**src/rtl/imem_loader_pkg.sv**
```systemverilog
// Shared types and constants for the serial instruction-memory loader.
// The CHECK state exists only when IMEM_LOADER_CHECKSUM_EN is defined.
package imem_loader_pkg;

  typedef enum logic [2:0] {
    IDLE,
    COUNT,
    DATA,
`ifdef IMEM_LOADER_CHECKSUM_EN
    CHECK,
`endif
    DONE,
    ERROR
  } loader_state_t;

  localparam logic [7:0]  DEFAULT_SYNC_BYTE = 8'hA5;
  localparam int unsigned WORD_BYTES        = 4;

endpackage

```
**src/rtl/imem_word_assembler.sv**
```systemverilog
// Packs little-endian bytes into 32-bit words; word_ready marks the cycle
// the final byte arrives, with the completed word presented on 'word'.
module imem_word_assembler
  import imem_loader_pkg::*;
(
  input  logic        clk,
  input  logic        rst_n,
  input  logic        clr,
  input  logic        byte_valid,
  input  logic [7:0]  byte_data,
  output logic [31:0] word,
  output logic        word_ready
);

  localparam int unsigned IDX_W = $clog2(WORD_BYTES);

  logic [IDX_W-1:0] byte_idx;
  logic [31:0]      lanes;

  always_ff @(posedge clk or negedge rst_n) begin
    if (!rst_n) begin
      byte_idx <= '0;
      lanes    <= '0;
    end else if (clr) begin
      byte_idx <= '0;
      lanes    <= '0;
    end else if (byte_valid) begin
      lanes[{byte_idx, 3'b000} +: 8] <= byte_data;
      byte_idx <= byte_idx + 1'b1;
    end
  end

  // Merge the in-flight byte so the full word is available in its arrival cycle.
  always_comb begin
    word = lanes;
    word[{byte_idx, 3'b000} +: 8] = byte_data;
  end

  assign word_ready = byte_valid && (byte_idx == IDX_W'(WORD_BYTES - 1));

endmodule

```
**src/rtl/imem_loader.sv**
```systemverilog
// Framed serial program loader: sync, count, little-endian words, writes to imem.
// Optional trailing XOR checksum enabled by defining IMEM_LOADER_CHECKSUM_EN.
module imem_loader
  import imem_loader_pkg::*;
#(
  parameter int unsigned DEPTH          = 32,
  parameter logic [7:0]  SYNC_BYTE      = DEFAULT_SYNC_BYTE,
  parameter int unsigned TIMEOUT_CYCLES = 50_000_000
) (
  input  logic        clk,
  input  logic        rst_n,
  input  logic [7:0]  rx_data,
  input  logic        rx_valid,
  output logic        imem_we,
  output logic [31:0] imem_addr,
  output logic [31:0] imem_wdata,
  output logic        cpu_hold,
  output logic        load_done,
  output logic        load_error
);

  localparam int unsigned IDX_W = $clog2(DEPTH + 1);
  localparam int unsigned TMO_W = $clog2(TIMEOUT_CYCLES + 1);

  loader_state_t    state, state_nx;
  logic [IDX_W-1:0] word_idx, word_cnt;
  logic [TMO_W-1:0] idle_cnt;
  logic             sync_seen, in_packet, timed_out, count_ok, last_word;
  logic             asm_valid, word_ready;
  logic [31:0]      word;
`ifdef IMEM_LOADER_CHECKSUM_EN
  logic [7:0]       checksum;
`endif

  assign sync_seen = rx_valid && (rx_data == SYNC_BYTE) &&
                     (state == IDLE || state == DONE || state == ERROR);
`ifdef IMEM_LOADER_CHECKSUM_EN
  assign in_packet = (state == COUNT) || (state == DATA) || (state == CHECK);
`else
  assign in_packet = (state == COUNT) || (state == DATA);
`endif
  assign timed_out = in_packet && !rx_valid && (idle_cnt == TMO_W'(TIMEOUT_CYCLES));
  assign count_ok  = (rx_data != 8'd0) && (32'(rx_data) <= DEPTH);
  assign asm_valid = rx_valid && (state == DATA);
  assign last_word = word_ready && (word_idx == word_cnt - 1'b1);

  imem_word_assembler u_asm (
    .clk        (clk),
    .rst_n      (rst_n),
    .clr        (sync_seen),
    .byte_valid (asm_valid),
    .byte_data  (rx_data),
    .word       (word),
    .word_ready (word_ready)
  );

  always_ff @(posedge clk or negedge rst_n) begin
    if (!rst_n) state <= IDLE;
    else        state <= state_nx;
  end

  always_comb begin
    state_nx = state;
    case (state)
      IDLE, DONE, ERROR: if (sync_seen) state_nx = COUNT;
      COUNT:             if (rx_valid) state_nx = count_ok ? DATA : ERROR;
`ifdef IMEM_LOADER_CHECKSUM_EN
      DATA:              if (last_word) state_nx = CHECK;
      CHECK:             if (rx_valid) state_nx = (rx_data == checksum) ? DONE : ERROR;
`else
      DATA:              if (last_word) state_nx = DONE;
`endif
      default:           state_nx = IDLE;
    endcase
    if (timed_out) state_nx = ERROR;
  end

  always_ff @(posedge clk or negedge rst_n) begin
    if (!rst_n) begin
      imem_we    <= 1'b0;
      imem_addr  <= '0;
      imem_wdata <= '0;
      cpu_hold   <= 1'b0;
      load_done  <= 1'b0;
      load_error <= 1'b0;
      word_idx   <= '0;
      word_cnt   <= '0;
      idle_cnt   <= '0;
`ifdef IMEM_LOADER_CHECKSUM_EN
      checksum   <= '0;
`endif
    end else begin
      imem_we <= 1'b0;
      if (word_ready) begin
        imem_we    <= 1'b1;
        imem_addr  <= 32'(word_idx) << 2;
        imem_wdata <= word;
        word_idx   <= word_idx + 1'b1;
      end

      // A new sync takes priority over the sticky DONE/ERROR status.
      if (sync_seen) begin
        cpu_hold   <= 1'b1;
        load_done  <= 1'b0;
        load_error <= 1'b0;
        word_idx   <= '0;
      end else if (state == DONE) begin
        cpu_hold   <= 1'b0;
        load_done  <= 1'b1;
      end else if (state == ERROR) begin
        load_error <= 1'b1;
      end

      if (state == COUNT && rx_valid) word_cnt <= IDX_W'(rx_data);

`ifdef IMEM_LOADER_CHECKSUM_EN
      if (sync_seen)      checksum <= '0;
      else if (asm_valid) checksum <= checksum ^ rx_data;
`endif

      if (!in_packet || rx_valid) idle_cnt <= '0;
      else if (!timed_out)        idle_cnt <= idle_cnt + 1'b1;
    end
  end

endmodule

```
**config.mk**
```make
export PLATFORM = asap7
export DESIGN_NAME = imem_loader
export DESIGN_NICKNAME = d
export VERILOG_FILES = /design/src/rtl/imem_loader_pkg.sv /design/src/rtl/imem_word_assembler.sv /design/src/rtl/imem_loader.sv
export SDC_FILE = /design/constraint.sdc
export NUM_CORES = 1
export LEC_CHECK = 0
export BUFFER_PORTS_ARGS = -buffer_cell BUFx2_ASAP7_75t_R
export CORE_ASPECT_RATIO = 1.5
export CORE_MARGIN = 1
export CORE_UTILIZATION = 28
export CORNER = TC
export CTS_CLUSTER_DIAMETER = 15
export DETAILED_ROUTE_END_ITERATION = 8
export GPL_TIMING_DRIVEN = 0
export PLACE_DENSITY = 0.53
export SETUP_SLACK_MARGIN = 30.0
export SLEW_MARGIN = 20
export SYNTH_ARGS = -nofsm -noshare
export SYNTH_HDL_FRONTEND = slang
export SYNTH_SLANG_ARGS = --single-unit
export TNS_END_PERCENT = 5
```
**constraint.sdc**
```tcl
# times in ps, capacitances in fF
create_clock -name clk -period 360 [get_ports clk]
set_clock_uncertainty 15 [all_clocks]
set_input_delay 0 -clock clk [delete_from_list [all_inputs] [get_ports clk]]
set_output_delay 0 -clock clk [all_outputs]
set_load 1 [all_outputs]
```
* After elaboration in Yosys (flattened, before gate mapping) *
Index checks and enable logic that the tools add are counted.
W data, S select, Z words.

word-level totals
  output and inout port bits = 68
  word-level logic and storage cells = 80
  bits in latches = 0
  RAM bits = 0
  register bits = 117
  memories kept = 0
  ROM bits = 0
  input bits = 11

operators by class
  shift operators = 2
  magnitude comparators = 1
  div/mod/pow operators = 0
  bitwise gates (word level) = 0
  reductions and logical operators = 24
  $add $sub $neg = 5
  equal/unequal tests = 13
  multiplexer cells = 23
  multipliers = 0

operator list
  cell                      count
  $mux W32                  2
  $mux W26                  2
  $bwmux W32                1
  $shift A8 B7 Y32 const A  1
  $shiftx A8 B7 Y32         1
  $add A26 B1 Y26 const B   1
  $eq A26 B26 Y1 const B    1
  $mux W3                   5
  $mux W6                   2
  $logic_and A1 B1 Y1       9
  $ne A3 B3 Y1 const B      3
  $pmux W3 S3               1
  $eq A8 B8 Y1 const B      1
  $le A8 B6 Y1 const B      1
  $mux W1                   8
  $reduce_bool A2 Y1        4
  $reduce_bool A8 Y1        1
  $neg A5 Y7                1
  $add A6 B1 Y6 const B     1
  $eq A3 B2 Y1 const B      2
  $eq A6 B6 Y1              1
  $sub A6 B1 Y6 const B     1
  $logic_or A1 B1 Y1        4
  $mux W2                   2
  11 further kinds          12

* Logic depth before layout (Yosys ltp) *
Gate-level depths: netlist (run 1).

  word-level depth = 7
  gate-level depth with buffers = 9
  depth with buffers taken out = 7

* Cells and area by module *
From an unflattened synthesis (run 1), not the netlist that was laid out.

second synthesis, totals
  cell total of the unflattened synthesis = 670
  area, all modules = 93.312 sq um

modules (own cells, without submodules)
  module               area an instance (sq um)  times used  cells an instance  sequential area each (sq um)
  imem_loader          60.755                    1           423                31.464
  imem_word_assembler  32.557                    1           247                12.889

* Worst setup path before layout (run 1) *
OpenSTA, ideal clock, no wires.

  path kind = register to register
  from = register idle_cnt[0]
  to = register idle_cnt[24]
  setup slack = 16.5 ps
  path buffers = 1
  required time = 325.1 ps
  period minus slack after synthesis = 343.5 ps
  setup time = 19.9 ps
  stages on the path, launching flop included = 7
  arrival time = 308.6 ps
  cell sequence = DFFASRHQNx1 > OR5x1 > OR5x1 > BUFx3 > OR4x2 > OAI21x1 > AND3x2

on the way
  cells in the longest elaborated chain, start to end = 3
  elaborated cells between the ends (all ways) = 6
  those cells by class = 1 x add/sub; 2 x eq/ne; 2 x mux; 1 x reduce/logical

RTL lines
  element                                                   RTL line                               RTL
  from (decl)                                               imem_loader.sv:27                      logic [TMO_W-1:0] idle_cnt;
  from (signal assigned)                                    imem_loader.sv:122                     else if (!timed_out) idle_cnt <= idle_cnt + 1'b1;
  $add A26 B1 Y26 / $eq A26 B26 Y1 (equally long branches)  imem_loader.sv:122, imem_loader.sv:42
  $mux W26 / $logic_and A1 B1 Y1 (equally long branches)    imem_loader.sv:122, imem_loader.sv:42
  $mux W26 / $ne A2 B1 Y1 (equally long branches)           --

Parallel ways exist; a longest one is shown, timed or not. The select of a mux whose other input is x is not followed.
A chain may end at the register's enable or synchronous reset.

* Worst setup path after layout (run 1) *
  from = register idle_cnt[2]
  to = register idle_cnt[24]

Same word-level chain as after synthesis.

==> metrics, run 1 <==
crit path max-delay cell type DFFASRHQNx1; Core Area 277 µm²; relative slew slack between 40% and 50%; First-pass DRT Iterations 3; M4 WL post-DR approximately 97 µm; period utilization a little over 90%; Routed Wire Length between 1500 and 2000 µm; Post-Syn Instances around 540; Via density about 5.7; measured slew at the worst slew-check pin about 180 ps; synthesis-to-finish area growth 25.4%; outcome complete, no violations; clk sinks 109; Worst-Skew Late Latency around 69 ps; most numerous cell on the critical path OR5x1; largest net degree at the start of global routing 46; Fin. Hold Viols 0; most frequent cells after synthesis DFFASRHQNx1, NAND2x1, INVx1, BUFx2; violation count after the first detailed-route iteration a little over 80; CTS tree done; Largest delay share family, worst path simple AND/OR/NAND/NOR gates; Setup crit end kind register; final core utilization between 30 and 40%; Root Buffer BUFx4; max cap viols 0; Worst R2R Setup Slack 27 ps; Area after DPL between 90 and 100 µm²; post-DP HPWL between 1000 and 1500 µm; CP max stage delay approximately 73 ps; RePlAce Congestion 0.520; Worst Path Max Fanout 8; Critical Path, Cell by Cell OR5x1 > OR5x1 > BUFx6f > OR4x2 > OAI21x1 > AND3x2; final setup fails 0; top-count cell post-synth DFFASRHQNx1; total global-route track usage under 10%; Die Span X ~16 µm; hold endpoint u_asm.lanes[5]; maximum ir drop on the vdd rail between 2 and 2.5 mV; CTS Buffer Depth 2; Seq/Total Area, Yosys between 50% and 60%; Yosys top cell area share a little over half; IO buf count between 50 and 60; leakage power 75.8 nW; ant diodes 0; vias in the first global route about 5200; Post-Synthesis Cell Area a little under 80 µm²; hold_ws around 2.7 ps; CTS Buf Count 9; CP arrival between 300 and 400 ps; die height about 23 µm; Initial Utilization between 20% and 30%; Main synth FF type DFFASRHQNx1; worst path bufs/invs 1; Post-DRT Antenna Nets 0; synthesized flop and latch total ~110; Final nets between 700 and 800; leading area contributor after synthesis DFFASRHQNx1; FFs w/ async S/R, synth 100%; Site Rows 75; Hold Path Class primary input to register; H-tree level count 3; Crit Reg-Reg Startpoint idle_cnt[2]; clock slew at reported path FFs between 30 and 40 ps; share of post-route cells with drive strength above 1 36.3%; Slew Viols, Final 0; post-DR wirelength/cell 1.79 µm; synth unique cells 29; number of cells on the worst hold path 4; M3 Routed Length roughly 950 µm; largest cells by area after synthesis DFFASRHQNx1, NAND2x1, BUFx2; M2 Wirelength roughly 580 µm; Reg-to-Reg End idle_cnt[24]; cell area after layout 98.8 µm²; worst hold start rx_data[5]; yosys warns 1; Reg2Reg Depth 6; critical path class register to register; die footprint approximately 350 µm²; first-pass GRT wire length 2650 µm; Residual DRC 0; Tmin final around 330 ps; grt ovf 0; number of I/O pins 79; power consumption around 1.0 mW; FMAX 3.00 GHz; worst path required time 398 ps; Syn Area/Cell around 0.15 µm²; vias approximately 5300; RSZ-0062 raised after global routing true; crit path launch type register; Cell Pwr Density about 11000 nW/µm²
-- layout by cell type, fill, tap and decap left out --
| master | Yosys | layout |
|---|---|---|
| AND2x2 | 18 | 18 |
| AND3x1 | 26 | 26 |
| AND3x2 | 1 | 1 |
| AND4x1 | 6 | 6 |
| AND5x1 | 3 | 3 |
| AO21x1 | 20 | 20 |
| AOI21x1 | 2 | 2 |
| AOI221x1 | 1 | 1 |
| BUFx10 | 0 | 1 |
| BUFx16f | 0 | 1 |
| BUFx2 | 52 | 134 |
| BUFx24 | 0 | 1 |
| BUFx3 | 5 | 13 |
| BUFx4 | 0 | 10 |
| BUFx4f | 0 | 3 |
| BUFx6f | 0 | 2 |
| BUFx8 | 0 | 1 |
| DFFASRHQNx1 | 109 | 109 |
| INVx1 | 60 | 60 |
| INVx2 | 1 | 2 |
| INVx3 | 0 | 1 |
| INVx4 | 1 | 2 |
| INVx5 | 0 | 1 |
| NAND2x1 | 77 | 77 |
| NOR2x1 | 8 | 8 |
| NOR3x1 | 2 | 2 |
| OA211x2 | 32 | 32 |
| OA21x2 | 32 | 32 |
| OAI21x1 | 13 | 13 |
| OR2x2 | 13 | 13 |
| OR3x1 | 25 | 24 |
| OR3x2 | 0 | 1 |
| OR4x1 | 3 | 3 |
| OR4x2 | 1 | 1 |
| OR5x1 | 9 | 9 |
| TIEHIx1 | 1 | 109 |
| TIELOx1 | 1 | 26 |
| XNOR2x2 | 6 | 6 |
| XOR2x2 | 8 | 8 |
-- routing by layer --
layer | share of wire (%) | up-vias | track usage (%)
M1 | - | 2083 | -
M2 | 34 | 3012 | 11.2
M3 | 57 | 195 | 14.0
M4 | 5.8 | 47 | 1.41
M5 | 2.7 | 0 | 1.87
M6 | 0 | 0 | 0
M7 | 0 | - | 0
-- worst max-delay path by stage --
| stage | startpoint | slack (ps) | cells after the start | endpoint |
|---|---|---|---|---|
| 4_1_cts | idle_cnt[2] | 24 | 6 | idle_cnt[24] |
| 3_3_place_gp | idle_cnt[0] | -6 | 6 | idle_cnt[24] |
| 6_report | idle_cnt[2] | 27 | 6 | idle_cnt[24] |
| 3_5_place_dp | idle_cnt[0] | -6 | 6 | idle_cnt[24] |
| 2_1_floorplan | idle_cnt[0] | 16 | 6 | idle_cnt[24] |
| 5_1_grt | idle_cnt[2] | 19 | 6 | idle_cnt[24] |
-- layout make-up --
class	instances	area (µm²)
clock buffer	11	1.30
multi-input combinational	306	30.4
inverter	62	2.78
sequential	109	41.3
timing repair buffer	98	7.95
clock inverter	3	0.248
tap	150	4.37
timing repair inverter	1	0.0583
tie	135	5.90
fill	1440	178
buffer	57	4.46
-- per-stage QoR --
| step | TNS (ps) | setup slack, ps | instances |
|---|---|---|---|
| 2_1_floorplan | 0 | 16.5 | 669 |
| 3_3_place_gp | -9.51 | -5.93 | 870 |
| 3_5_place_dp | -9.95 | -6.15 | 872 |
| 4_1_cts | 0 | 24.1 | 926 |
| 5_1_grt | 0 | 18.8 | 932 |
| 6_report | 0 | 27.2 | 932 |
-- sequential cells by signal (all words and copies together) (netlist names), 2 cells and up --
name	flops
imem_wdata	32
idle_cnt	26
u_asm.lanes	24
imem_addr	6
word_cnt	6
word_idx	6
state	3
u_asm.byte_idx	2
-- cells by family (layout without fill, tap and decap cells) --
kind of cell    Yosys count  after routing  share of synthesized area, %
buf+inv                 119            232                          8.88
compound gates          100            100                          13.6
simple gates            192            192                          22.2
flops                   109            109                          52.4
xor+xnor                 14             14                          2.85
other cells               2            135                         0.111
-- worst reg2reg max path: cells and delay by family, from the launching register on --
kind	cells	stage delay [ps]
compound gates	1	16
buf+inv	1	23
flops	1	73
simple gates	4	191
-- power by group --
group / switching [mW] / internal (mW)
combinational: 0.173 / 0.217
sequential: 0.0571 / 0.411
clock: 0.115 / 0.0702
-- timing repair --
item | CTS | global route
hold endpoints to repair | 121 | 2
pin swaps | 2 | 3
hold buffers | 33 | 1
gates resized for setup | 4 | 5
cloned | 0 | 1
endpoints found under the setup margin | 61 | 50
setup buffers | 7 | 4
No activity file was read; power rests on OpenSTA's default activity.
==> run 2: changes to the inputs <==
CAP_MARGIN = 25   (was default)
CORE_ASPECT_RATIO = default   (was 1.5)
CORE_UTILIZATION = 50   (was 28)
PLACE_DENSITY = 0.78   (was 0.53)
==> metrics, run 2 (synthesis results as in run 1) <==
clk sinks ~110; Worst Path Max Fanout 5; Worst-Skew Late Latency roughly 68 ps; leakage power 75.9 nW; die height roughly 15 µm; H-tree level count 3; crit path max-delay cell type DFFASRHQNx1; First-pass DRT Iterations 4; final setup TNS 0 ps; Place WS -0.388 ps; cell area after layout roughly 100 µm²; IO buf count approximately 50; maximum ir drop on the vdd rail 3.23 mV; RePlAce Congestion about 0.57; registers with the most flip-flops imem_wdata (32), idle_cnt (26), u_asm.lanes (24); share of post-route cells with drive strength above 1 roughly 36%; Post-DRT Antenna Nets 0; Area after DPL 91.9 µm²; measured slew at the worst slew-check pin between 100 and 150 ps; Routed Wire Length 1560 µm; FMAX 2.99 GHz; Worst R2R Setup Slack 25 ps; Slew Viols, Final 0; Setup crit end kind register; Core Area about 160 µm²; Crit Reg-Reg Startpoint idle_cnt[4]; Reg2Reg Depth 7; hold_ws about 0.15 ps; RSZ-0062 raised after global routing true; grt ovf 0; worst path required time around 400 ps; post-DP HPWL between 1000 and 1500 µm; CTS tree done; Cell Pwr Density around 11000 nW/µm²; CTS Buffer Depth 2; Residual DRC 0; ant diodes 0; most frequent cells in the layout BUFx2, DFFASRHQNx1, TIEHIx1; relative slew slack just under 60%; worst path bufs/invs 2; Initial Utilization 50.7%; outcome complete, no violations; Top reg by flops imem_wdata; vias 5614; post-DR wirelength/cell around 1.8 µm; Via density 6.43; total global-route track usage just over 9%; number of flip-flops under the largest register name 32; Hold Path Class primary input to async pin; clock slew at reported path FFs around 31 ps; Critical Path, Cell by Cell OR5x1 > OR5x1 > BUFx3 > BUFx3 > OR3x1 > NAND2x1 > OA211x2; final setup fails 0; largest net degree at the start of global routing 45; violation count after the first detailed-route iteration about 160; vias in the first global route roughly 5200; Final nets just under 800; setup ws final around 25 ps; Site Rows between 40 and 50; most common cell after layout, fill and taps aside BUFx2; synthesis-to-finish area growth 23.5%; max cap viols 0; critical path class register to register; number of I/O pins roughly 80; crit path launch type register; CP arrival around 370 ps; die footprint roughly 210 µm²; Fin. Hold Viols 0; Root Buffer BUFx4; first-pass GRT wire length 2490 µm; Die Span X between 10 and 15 µm; CTS Buf Count 9; Tmin final 335 ps; CP max stage delay just over 70 ps; period utilization between 90 and 100%; Reg-to-Reg End idle_cnt[13]; Largest delay share family, worst path simple AND/OR/NAND/NOR gates
[run 2: cell types whose count changed in the layout (fill, tap and decap cells not counted), sizes merged]
cell / delta
INV: -3
BUF: +2
[run 2: what timing repair did]
item	4_1_cts	5_1_grt
hold endpoints to repair	152	3
cloned	0	1
gates resized for setup	1	6
setup buffers	6	3
endpoints found under the setup margin	48	52
pin swaps	3	2
hold buffers	35	1
[run 2: stage by stage]
| stage | power [mW] | utilization, % | cells |
|---|---|---|---|
| finish | 1.06 | 62.5 | 873 |
| CTS | 1.06 | 62.2 | 868 |
| floorplan | 0.749 | - | 669 |
| detailed placement | 0.848 | 59.1 | 814 |
| global placement | 0.837 | 58.5 | 812 |
| global route | 1.10 | 62.5 | 873 |
[run 2: cell type report]
| class | instances | area, µm² |
|---|---|---|
| Tie cell | 135 | 5.90 |
| Timing Repair Buffer | 98 | 8.03 |
| Buffer | 57 | 4.39 |
| Fill cell | 786 | 58.3 |
| Clock buffer | 13 | 1.71 |
| Sequential cell | 109 | 41.3 |
| Timing Repair inverter | 1 | 0.0583 |
| Multi-Input combinational cell | 306 | 30.4 |
| Tap cell | 92 | 2.68 |
| Inverter | 62 | 2.78 |
[run 2: tightest hold or removal path, stage by stage]
cell	delay, ps
BUFx2	13
BUFx2	16
BUFx2	16
BUFx4	21
BUFx2	58
[run 2: worst max path at each step]
stage	from	to	slack (ps)	depth (start not counted)
finish	idle_cnt[4]	idle_cnt[13]	25	7
detailed placement	idle_cnt[0]	idle_cnt[24]	-0.4	6
global route	idle_cnt[4]	idle_cnt[24]	19	6
global placement	idle_cnt[0]	idle_cnt[24]	1	6
floorplan	idle_cnt[0]	idle_cnt[24]	16	6
CTS	idle_cnt[3]	idle_cnt[24]	22	6
[run 2: power breakdown]
part,switching [mW],internal [mW]
clock network,0.109,0.0895
logic,0.173,0.217
registers,0.0607,0.412
[run 2: per-layer routing]
metal,vias up,global-route usage (%),wire [µm]
M2,3058,18.9,492
M6,0,0,0
M5,0,3.15,67
M4,82,2.05,154
M3,392,20.0,841
M1,2082,-,-
M7,-,0,0
==> run 3: changes to the inputs <==
CORE_MARGIN = 1.2   (was 1)
CORE_UTILIZATION = 35   (was 50)
PLACE_DENSITY = 0.61   (was 0.78)
==> metrics, run 3 (synthesis results as in run 1) <==
Fin. Hold Viols 0; placed insts between 800 and 900; final setup fails 0; M2 Wirelength just under 600 µm; post-DP HPWL approximately 1100 µm; number of I/O pins 79; total global-route track usage around 6.6%; period utilization about 91%; power consumption roughly 1.1 mW; Non-Filler Instances ~900; Site Rows 55; relative slew slack a little under three quarters; M4 WL post-DR 122 µm; First-pass DRT Iterations 4; vias in the first global route about 5300; final setup TNS 0 ps; final core utilization between 40% and 50%; leakage power ~76 nW; H-tree level count 3; hold_ws 3.08 ps; die height ~17 µm; critical path class register to register; FMAX approximately 3.0 GHz; Area after DPL around 90 µm²; number of fill cells 1118; outcome complete, no violations; most common cell after layout, fill and taps aside BUFx2; Initial Utilization 35.5%; CP max stage delay approximately 67 ps; area of the multi-input gates about 30 µm²; clock slew at reported path FFs ~33 ps; Place WS -1.86 ps; Top reg by flops imem_wdata; grt ovf 0; share of post-route cells with drive strength above 1 approximately 37%; crit path launch type register; vias ~5500; maximum ir drop on the vdd rail 3.08 mV; clk sinks 109; Tmin final ~330 ps; max cap viols 0; violation count after the first detailed-route iteration 150; IO buf count a little over 50; Largest delay share family, worst path simple AND/OR/NAND/NOR gates; post-DR wirelength/cell ~1.8 µm; Die Span X between 15 and 20 µm; first-pass GRT wire length roughly 2600 µm; RSZ-0062 raised after global routing true; uppermost layer routed M5; CTS Buffer Depth 2; Residual DRC 0; Final nets between 700 and 800; ant diodes 0; die footprint around 300 µm²; number of flip-flops under the largest register name 32; Core Area 222 µm²; most frequent cells in the layout BUFx2, DFFASRHQNx1, TIEHIx1; crit path max-delay cell type DFFASRHQNx1; measured slew at the worst slew-check pin about 90 ps; Hold Path Class primary input to async pin; Root Buffer BUFx4; RePlAce Congestion ~0.53; most numerous cell on the critical path OR5x1; CTS Buf Count 9; CP arrival between 300 and 400 ps; worst path required time ~400 ps; Setup crit end kind register; worst path bufs/invs 1; setup ws final 32.0 ps; Worst-Skew Late Latency ~69 ps; largest net degree at the start of global routing 49; Via density 6.20; Routed Wire Length 1620 µm; register area roughly 41 µm²; Cell Pwr Density around 11000 nW/µm²; Worst Path Max Fanout 6; M3 Routed Length 877 µm; synthesis-to-finish area growth 24.7%; CTS tree done; registers with the most flip-flops imem_wdata (32), idle_cnt (26), u_asm.lanes (24); Post-DRT Antenna Nets 0; cell area after layout 98.3 µm²; Slew Viols, Final 0; Critical Path, Cell by Cell OR5x1 > OR5x1 > BUFx3 > OR4x2 > OAI21x1 > AND3x2
## run 3: worst min-delay path: stages
cell,delay (ps)
BUFx2,13
BUFx2,15
BUFx2,16
BUFx4,21
BUFx2,16
BUFx2,45
## run 3: final timing paths
kind | start | endpoint | slack (ps) | depth (start not counted)
setup reg to reg | idle_cnt[4] | idle_cnt[24] | 32 | 6
min in group clk | rx_valid | word_cnt[0] | 6 | 6
hold / removal | rst_n | imem_wdata[0] | 3 | 6
setup / recovery | idle_cnt[4] | idle_cnt[24] | 32 | 6
hold reg to reg | load_done | load_done | 43 | 1
max in group asynchronous | rst_n | idle_cnt[12] | 224 | 7
## run 3: final cells by class
type / count / share of cell area, %
flip-flops and latches: 109 / 42.0
clock buffers: 10 / 1.14
multi-input cells: 306 / 31.0
plain buffers: 57 / 4.41
tie cells: 135 / 6.01
clock inverters: 6 / 1.02
inverters: 62 / 2.83
repair buffers: 100 / 8.34
well taps: 110 / 3.26
## run 3: routing by layer
layer | GRT usage (%) | up-vias
M7 | 0 | -
M6 | 0 | 0
M5 | 1.19 | 0
M4 | 2.04 | 67
M3 | 14.7 | 291
M2 | 14.2 | 3101
M1 | - | 2087
## run 3: timing repair
| item | CTS | global route |
|---|---|---|
| hold buffers | 37 | 0 |
| setup endpoints to repair | 50 | 47 |
| setup buffers | 7 | 3 |
| resized for setup | 3 | 2 |
| hold endpoints to repair | 152 | 0 |
| pin swaps | 2 | 0 |
## run 3: power breakdown
group          internal, mW  switching (mW)
Combinational         0.218           0.174
Sequential            0.411          0.0591
Clock                0.0682           0.128
Total                 0.698           0.361
